===== src/rtl/fetch_queue.sv =====
// Instruction fetch front end: sequential PC generation, one-outstanding memory
// handshake, and a small PC-tagged instruction FIFO with redirect/flush support.
module fetch_queue #(
  parameter int DEPTH = 4,
  parameter int AW    = 16,
  parameter int IW    = 16
) (
  input  logic                         clk,
  input  logic                         reset,
  input  logic                         redirect,
  input  logic [AW-1:0]                redirect_pc,
  output logic                         mem_req,
  output logic [AW-1:0]                mem_addr,
  input  logic                         mem_ack,
  input  logic [IW-1:0]                mem_rdata,
  output logic                         out_valid,
  output logic [IW-1:0]                out_instr,
  output logic [AW-1:0]                out_pc,
  input  logic                         out_ready,
  output logic [$clog2(DEPTH+1)-1:0]   occupancy
);

  localparam int PW = $clog2(DEPTH);
  localparam int CW = $clog2(DEPTH+1);

  typedef enum logic {Req, Squash} fetchState;

  typedef struct packed {
    logic [AW-1:0] pc;
    logic [IW-1:0] instr;
  } qEntry;

  fetchState     state, stateNext;
  logic [AW-1:0] fetchPc, fetchPcNext;
  logic [AW-1:0] pendPc, pendPcNext;
  logic [PW-1:0] rdPtr, rdPtrNext, wrPtr, wrPtrNext;
  logic [CW-1:0] count, countNext;
  logic [AW-1:0] target;
  logic          push, pop, staleAck;
  logic          unusedLowBits;
  qEntry         queue [DEPTH];

  assign target        = {redirect_pc[AW-1:2], 2'b00};
  assign unusedLowBits = ^redirect_pc[1:0];

  // Request depends only on registered state and count, gated off while reset is held.
  assign mem_req   = reset && ((state == Squash) || (count < CW'(DEPTH)));
  assign mem_addr  = fetchPc;
  assign out_valid = reset && (count != '0);
  assign out_pc    = queue[rdPtr].pc;
  assign out_instr = queue[rdPtr].instr;
  assign occupancy = count;

  assign push     = mem_req && mem_ack && (state == Req) && !redirect;
  assign staleAck = mem_req && mem_ack && (state == Squash);
  assign pop      = out_valid && out_ready;

  always_comb begin
    // NOTE: every always_comb output gets a default first so no path can infer a latch.
    stateNext   = state;
    fetchPcNext = fetchPc;
    pendPcNext  = pendPc;
    rdPtrNext   = rdPtr;
    wrPtrNext   = wrPtr;
    countNext   = count;

    if (redirect) begin
      rdPtrNext = '0;
      wrPtrNext = '0;
      countNext = '0;
      if (!mem_req || mem_ack) begin
        stateNext   = Req;
        fetchPcNext = target;
      end else begin
        // A request is still in flight; let it finish and drop its data.
        stateNext  = Squash;
        pendPcNext = target;
      end
    end else begin
      if (push) begin
        wrPtrNext   = wrPtr + PW'(1);
        fetchPcNext = fetchPc + AW'(4);
      end
      if (pop) rdPtrNext = rdPtr + PW'(1);
      if (push && !pop)      countNext = count + CW'(1);
      else if (!push && pop) countNext = count - CW'(1);
      if (staleAck) begin
        stateNext   = Req;
        fetchPcNext = pendPc;
      end
    end
  end

  // NOTE: state registers use non-blocking assignments so every flop samples pre-edge values.
  always_ff @(posedge clk) begin
    if (!reset) begin
      state   <= Req;
      fetchPc <= '0;
      pendPc  <= '0;
      rdPtr   <= '0;
      wrPtr   <= '0;
      count   <= '0;
    end else begin
      state   <= stateNext;
      fetchPc <= fetchPcNext;
      pendPc  <= pendPcNext;
      rdPtr   <= rdPtrNext;
      wrPtr   <= wrPtrNext;
      count   <= countNext;
    end
  end

  // NOTE: FIFO storage is not reset; count gates out_valid so stale contents are never seen.
  always_ff @(posedge clk) begin
    if (push) queue[wrPtr] <= '{pc: fetchPc, instr: mem_rdata};
  end

endmodule


===== config.mk =====
export PLATFORM = asap7
export DESIGN_NAME = fetch_queue
export DESIGN_NICKNAME = d
export VERILOG_FILES = /design/src/rtl/fetch_queue.sv
export SDC_FILE = /design/constraint.sdc
export NUM_CORES = 1
export LEC_CHECK = 0
export ABC_AREA = 1
export BUFFER_PORTS_ARGS = -buffer_cell BUFx3_ASAP7_75t_R
export CORE_ASPECT_RATIO = 1.5
export CORE_MARGIN = 1
export CORE_UTILIZATION = 30
export CORNER = BC
export CTS_BUF_LIST = BUFx16f_ASAP7_75t_R
export CTS_CLUSTER_DIAMETER = 25
export DETAILED_ROUTE_END_ITERATION = 16
export PLACE_DENSITY = 0.49
export SLEW_MARGIN = 20
export SYNTH_ARGS = -nofsm -noshare
export SYNTH_HDL_FRONTEND = slang
export SYNTH_SLANG_ARGS = --single-unit

===== constraint.sdc =====
# times in ps, capacitances in fF
create_clock -name clk -period 230 [get_ports clk]
set_clock_uncertainty 5 [all_clocks]
set_input_delay 11.5 -clock clk [delete_from_list [all_inputs] [get_ports clk]]
set_output_delay 11.5 -clock clk [all_outputs]
set_load 1 [all_outputs]

==> run_results.csv, run 1 <==
group,metric,value,unit
placed_design,hpwl,1620,um
clock_tree,cts_buffers,17,
synth,syn_area,114,sq um
critical_path,path_buf_inv,3,
pwr,peakVddDrop,8.79,mV
layout,mostFrequentLayoutCells,"DFFHQNx1 (157), AOI21x1 (151), NOR2x1 (137)",
critical_path,crit_path_top_delay_cell,"DFFHQNx1",
clock_tree,clkSlewWorstSetupHoldPaths,10,ps
global_route,grt_pass1_vias,7320,
clock_tree,clk_path_buf_depth,2,
floorplanning,io_pins,90,
placed_design,portBuffers,83,
drt,via_count,7467,
synth,ys_ff_latch,158,
floorplanning,start_util,30.2,%
critical_path,crit_path_frequent_cell,"NOR2x1",
critical_path,critPathMaxStageDelay,44,ps
sta,hold_slack,2.65,ps
job,cap_viol_max_count,0,
synth,syn_inst,828,
sta,rsz0062_at_grt,"yes",
drt,wl_per_cell,1.89,um
worst_hold_path,hold_path_class,"in -> reg",
pwr,p_int,0.00223,W
layout,utilization,36.7,%
synth,avgSynthCellArea,0.137,sq um
drt,drt_iter0_drc,78,
clock_tree,htree_num_levels,4,
sta,slew_viol_final,0,
global_route,grt_use_total,6.29,%
placed_design,pre_cts_slack,19.1,ps
drt,drt_pass1_iterations,2,
pwr,seq_power_share,41.5,%
drt,dr_wl_m3,1220,um
drt,drc,0,
layout,drive_gt1_share,32.2,%
synth,synth_top_cell_area_share,40.5,%
layout,ff_latch_area,46.1,sq um
pwr,p_sw_share,25.4,%
sta,relSlewSlack,78.0,%
pwr,leakage,89.1,nW
floorplanning,core,377,sq um
clock_tree,root_buffer,"BUFx16f",
layout,antennaDiodeCount,0,
clock_tree,clock-sinks,158,
global_route,grt-ovfl-total,0,
critical_path,setup.worst_path.end_class,"flop",
sta,period_minus_slack,224,ps
pwr,clkPwrFrac,41.8,%
synth,synth_cell_type_count,33,
drt,drt-m2-wl,934,um
sta,tns,0,ps
pwr,power_density,21600,mW/mm^2
critical_path,cp_max_fo,12,
sta,post-route-period-util,97.5,%
global_route,grt_first_pass_wirelength,3690,um
floorplanning,die_w,17.9,um
drt,wl_m4,110,um
pwr,switchingPower,0.000760,W
drt,drt-total-wl,2320,um
drt,routed_via_density,6.10,
layout,nets,1074,
run_status,status,"finished, final reports clean",
critical_path,path_delay_family,"simple AND/OR/NAND/NOR gates",
critical_path,start_kind,"flop",
critical_path,crit_arrival,251,ps
floorplanning,row_count,88,
clock_tree,insertion_delay,60,ps
placed_design,gp_congestion,0.512,
sta,final_hold_viol_count,0,
sta,setup_viol,0,
synth,synth_area_leaders,"DFFHQNx1 (40%), AOI21x1 (15%), NOR2x1 (11%), AO21x1 (9.9%), NAND2x1 (5.9%)",
drt,routed.top_layer,"M5",
pwr,finalPower,0.00299,W
floorplanning,fp.dieH,25.9,um
layout,multi_input_area,57.6,sq um
critical_path,crit_type,"reg -> reg",
sta,worstMarginPinSlew,70.6,ps
critical_path,required,257,ps
sta,max_freq,4460,MHz
global_route,grt_max_degree,41,
pwr,pwr-share-comb,16.7,%
layout,num-fill-cells,1889,
drt,antenna_left,0,
sta,final.setup.worst_slack,5.71,ps
synth,yosysTopAreaCell,"DFFHQNx1",
floorplanning,dieArea,463,sq um
synth,ys_seq_area_share,40.5,%
layout,area_delta_synth_final,21.5,%
clock_tree,cts_tree,"done",
synth,yosys_warnings,1,
critical_path,crit_chain,"INVx3 -> NOR2x1 -> NAND3x2 -> OR3x2 -> BUFx4f -> NOR2x1 -> BUFx2 -> AOI21x1",
layout,final_common_cell,"DFFHQNx1",
-- kinds of logic after synthesis --
| logic type | Yosys count | share of synthesized area, % |
|---|---|---|
| adders and majority gates | 1 | 0.179 |
| AOI/OAI and AO/OA | 327 | 30.3 |
| xor gates and xnor gates | 7 | 0.987 |
| DFF | 158 | 40.5 |
| and+or+nand+nor | 239 | 19.1 |
| other | 1 | 0.0384 |
| buffers and inverters | 95 | 8.94 |
-- synthesized netlist by cell type (all sizes together) --
library cell and n:
BUF 63, AO21 129, DFFHQN 158, NOR3 1, OR3 4, OAI21 23, OA21 6, TIELO 1
INV 32, OA211 14, AOI211 1, AOI22 1, NAND2 79, OR4 1, OAI22 2, AOI21 151
AND3 7, AND2 4, XOR2 6, XNOR2 1, FA 1, NOR2 138, AND4 1, NAND3 4
-- sequential cells by signal, indices dropped and copies added (netlist names), named ones only --
register	flops
mem_addr	14
occupancy	3
pendPc	14
queue	120
rdPtr	2
state	1
wrPtr	2
-- worst paths after layout --
check / from / end / slack [ps] / cells past startpoint
max reg2reg: state / queue[3][5] / 6 / 8
min: out_ready / occupancy[2] / 3 / 7
max: state / queue[3][5] / 6 / 8
min reg2reg: queue[3][10] / queue[3][10] / 30 / 1
-- per-layer routing --
| layer | GRT usage [%] | vias up |
|---|---|---|
| M6 | 0 | 0 |
| M7 | 0 | - |
| M2 | 13.5 | 4054 |
| M4 | 1.51 | 50 |
| M5 | 2.11 | 0 |
| M1 | - | 3172 |
| M3 | 13.4 | 191 |
-- power by group through the flow --
stage / Combinational, W / Clock [W] / Sequential [W]
final: 0.000500 / 0.00125 / 0.00124
after global routing: 0.000530 / 0.00131 / 0.00125
after CTS: 0.000504 / 0.00127 / 0.00124
after detailed placement: 0.000465 / 0 / 0.00127
after global placement: 0.000463 / 0 / 0.00127
after floorplan: 0.000324 / 0 / 0.00127
-- area by class of cell --
cell class,count,area share [%]
Tie cell,4,0.126
Multi-Input combinational cell,574,41.6
Clock buffer,19,4.41
Tap cell,176,3.71
Inverter,32,1.25
Timing Repair Buffer,249,15.0
Clock inverter,13,0.601
Sequential cell,158,33.3
-- repair_timing --
item	in CTS	in global routing
endpoints found under the setup margin	0	33
endpoints found under the hold margin	95	14
gates resized for setup	0	12
setup buffers	0	5
hold buffers	115	10
-- stage by stage --
| stage | cell area (sq um) | cells |
|---|---|---|
| 5_1_grt | 138 | 1225 |
| 3_3_place_gp | 121 | 1062 |
| 3_5_place_dp | 121 | 1062 |
| 4_1_cts | 137 | 1209 |
| 6_report | 138 | 1225 |
| 2_1_floorplan | 114 | 831 |
-- worst reg2reg max path, delay by kind of cell (launching register included) --
family          cells  stage delay [ps]
buf+inv             3               61
flops               1               44
simple gates        4               83
compound gates      1                8
Power figures use the tool's default switching activity.
==> run 2: changes to the inputs <==
==> constraint.sdc (replaced) <==
# times in ps, capacitances in fF
create_clock -name clk -period 260 [get_ports clk]
set_clock_uncertainty 5 [all_clocks]
set_input_delay 13 -clock clk [delete_from_list [all_inputs] [get_ports clk]]
set_output_delay 13 -clock clk [all_outputs]
set_load 1 [all_outputs]
==> run 2 against run 1 <==
  * First-iteration DRC count down 9.0%
  * Routed wire length down 0.82%
  * Design area down 0.70%
  * Clock-buffer cell count up 3
  * Critical path depth down 3
  * Sequential share of layout area up 0.22 points
  * Non-clock buffer count down 37
  * Cell count down 3.0%
  * Critical endpoint is now out_pc[15]
==> run_results.csv, run 2 (synthesized netlist as in run 1, its figures left out) <==
group,metric,value,unit
clock_tree,clkSlewWorstSetupHoldPaths,11,ps
clock_tree,htree_num_levels,4,
global_route,grt_max_degree,41,
layout,postLayoutCellArea,137,sq um
global_route,grt_use_total,6.32,%
pwr,power_density,20500,mW/mm^2
drt,routed_via_density,6.21,
clock_tree,hold_buffers,106,
drt,drt_pass1_iterations,3,
floorplanning,io_pins,90,
floorplanning,fp.dieH,25.9,um
layout,antennaDiodeCount,0,
layout,largest_register_ffs,120,
placed_design,portBuffers,83,
clock_tree,cts_buffers,17,
sta,worstMarginPinSlew,105,ps
sta,relSlewSlack,67.3,%
worst_hold_path,hold_start,"mem_rdata[8]",
floorplanning,dieArea,463,sq um
critical_path,crit_type,"reg -> out",
sta,final_hold_viol_count,0,
drt,antenna_left,0,
clock_tree,clock-sinks,158,
global_route,grt-ovfl-total,0,
critical_path,r2r_cells,8,
pwr,seq_power_share,39.1,%
placed_design,hpwl,1580,um
floorplanning,start_util,30.2,%
pwr,clkPwrFrac,45.6,%
critical_path,crit_arrival,220,ps
pwr,p_int,0.00208,W
layout,final_common_cell,"DFFHQNx1",
run_status,status,"finished, final reports clean",
sta,setup_viol,0,
clock_tree,cts_tree,"done",
critical_path,worstReg2RegStart,"state",
global_route,grt_pass1_vias,7358,
clock_tree,ctsResizeCount,0,
clock_tree,postCtsSetupRepairBufs,0,
worst_hold_path,hold_path_depth,5,
drt,wl_per_cell,1.94,um
pwr,pwr-share-comb,15.3,%
sta,post-route-period-util,91.6,%
layout,area_delta_synth_final,20.7,%
critical_path,timing.rr.end,"queue[0][3]",
drt,drt_iter0_drc,71,
critical_path,start_kind,"flop",
worst_hold_path,holdPathEnd,"queue[2][8]",
clock_tree,root_buffer,"BUFx16f",
pwr,peakVddDrop,8.06,mV
floorplanning,row_count,88,
placed_design,gp_congestion,0.512,
layout,mostFrequentLayoutCells,"DFFHQNx1 (158), AOI21x1 (151), NOR2x1 (137)",
placed_design,pre_cts_slack,32.0,ps
sta,rsz0062_at_grt,"no",
critical_path,cp_max_fo,40,
sta,slew_viol_final,0,
sta,period_minus_slack,238,ps
pwr,leakage,87.2,nW
critical_path,required,242,ps
critical_path,setup.worst_path.end_class,"primary output",
worst_hold_path,hold_path_class,"in -> reg",
clock_tree,insertion_delay,49,ps
drt,drc,0,
placed_design,placed_area,121,sq um
sta,final.setup.worst_slack,21.9,ps
floorplanning,die_w,17.9,um
drt,via_count,7383,
layout,utilization,36.4,%
layout,top_register,"queue",
pwr,p_sw_share,26.0,%
layout,num-fill-cells,1870,
layout,nets,1037,
job,cap_viol_max_count,0,
sta,tns,0,ps
clock_tree,clk_path_buf_depth,2,
layout,drive_gt1_share,30.0,%
drt,drt-total-wl,2300,um
critical_path,worst-r2r-setup-slack,24,ps
global_route,grt_first_pass_wirelength,3700,um
pwr,switchingPower,0.000732,W
floorplanning,core,377,sq um
sta,max_freq,4200,MHz
## run 2: changes by cell type in the layout (fill, tap and decap cells not counted), sizes merged
cell | before | now
BUF | 268 | 234
CKINVDC | 0 | 4
INV | 45 | 38
## run 2: metrics by stage
step,hold WS (ps),total power (W),std cells
after global placement,25.5,0.00153,1050
after floorplan,10.2,0.00141,831
after CTS,0.0266,0.00284,1188
after detailed placement,25.6,0.00153,1050
final,0.391,0.00281,1188
after global routing,1.08,0.00289,1188
## run 2: routing by layer
layer  track usage [%]  wire length (um)  vias to the layer above  part of all wire [%]
M3                13.5              1200                      201                    52
M6                   0                 0                        0                     0
M1                   -                 -                     3098                     -
M4                2.04               112                       44                   4.9
M7                   0                 0                        -                     0
M2                13.5               945                     4040                    41
M5                1.63                47                        0                   2.0
## run 2: worst max path at each step
stage / start / to / slack, ps / cells after the start
floorplan: state / occupancy[2] / 57 / 8
global placement: state / queue[0][27] / 35 / 7
detailed placement: state / queue[0][25] / 32 / 7
CTS: flop / out_pc[12] / 24 / 5
global route: state / queue[0][3] / 13 / 8
finish: flop / out_pc[15] / 22 / 5
## run 2: power by group through the flow
stage / Clock [W] / Sequential, W / Combinational, W
2_1_floorplan: 0 / 0.00112 / 0.000286
3_3_place_gp: 0 / 0.00113 / 0.000405
3_5_place_dp: 0 / 0.00113 / 0.000405
4_1_cts: 0.00130 / 0.00110 / 0.000440
5_1_grt: 0.00133 / 0.00110 / 0.000457
6_report: 0.00128 / 0.00110 / 0.000431
## run 2: layout make-up
cell class                      count  area (sq um)  share of cell area [%]
Multi-Input combinational cell    574          57.6                    41.9
Sequential cell                   158          46.1                    33.5
Timing Repair Buffer              212          17.7                    12.9
Clock buffer                       22          7.06                    5.14
Tap cell                          176          5.13                    3.74
Clock inverter                     10          1.92                    1.40
Inverter                           32          1.74                    1.26
Tie cell                            4         0.175                   0.127
## run 2: critical path, stage by stage, from the launching register on
cell      delay, ps
DFFHQNx1         44
BUFx3            37
AO21x1           28
AO21x1           17
NAND2x1          11
BUFx3            14
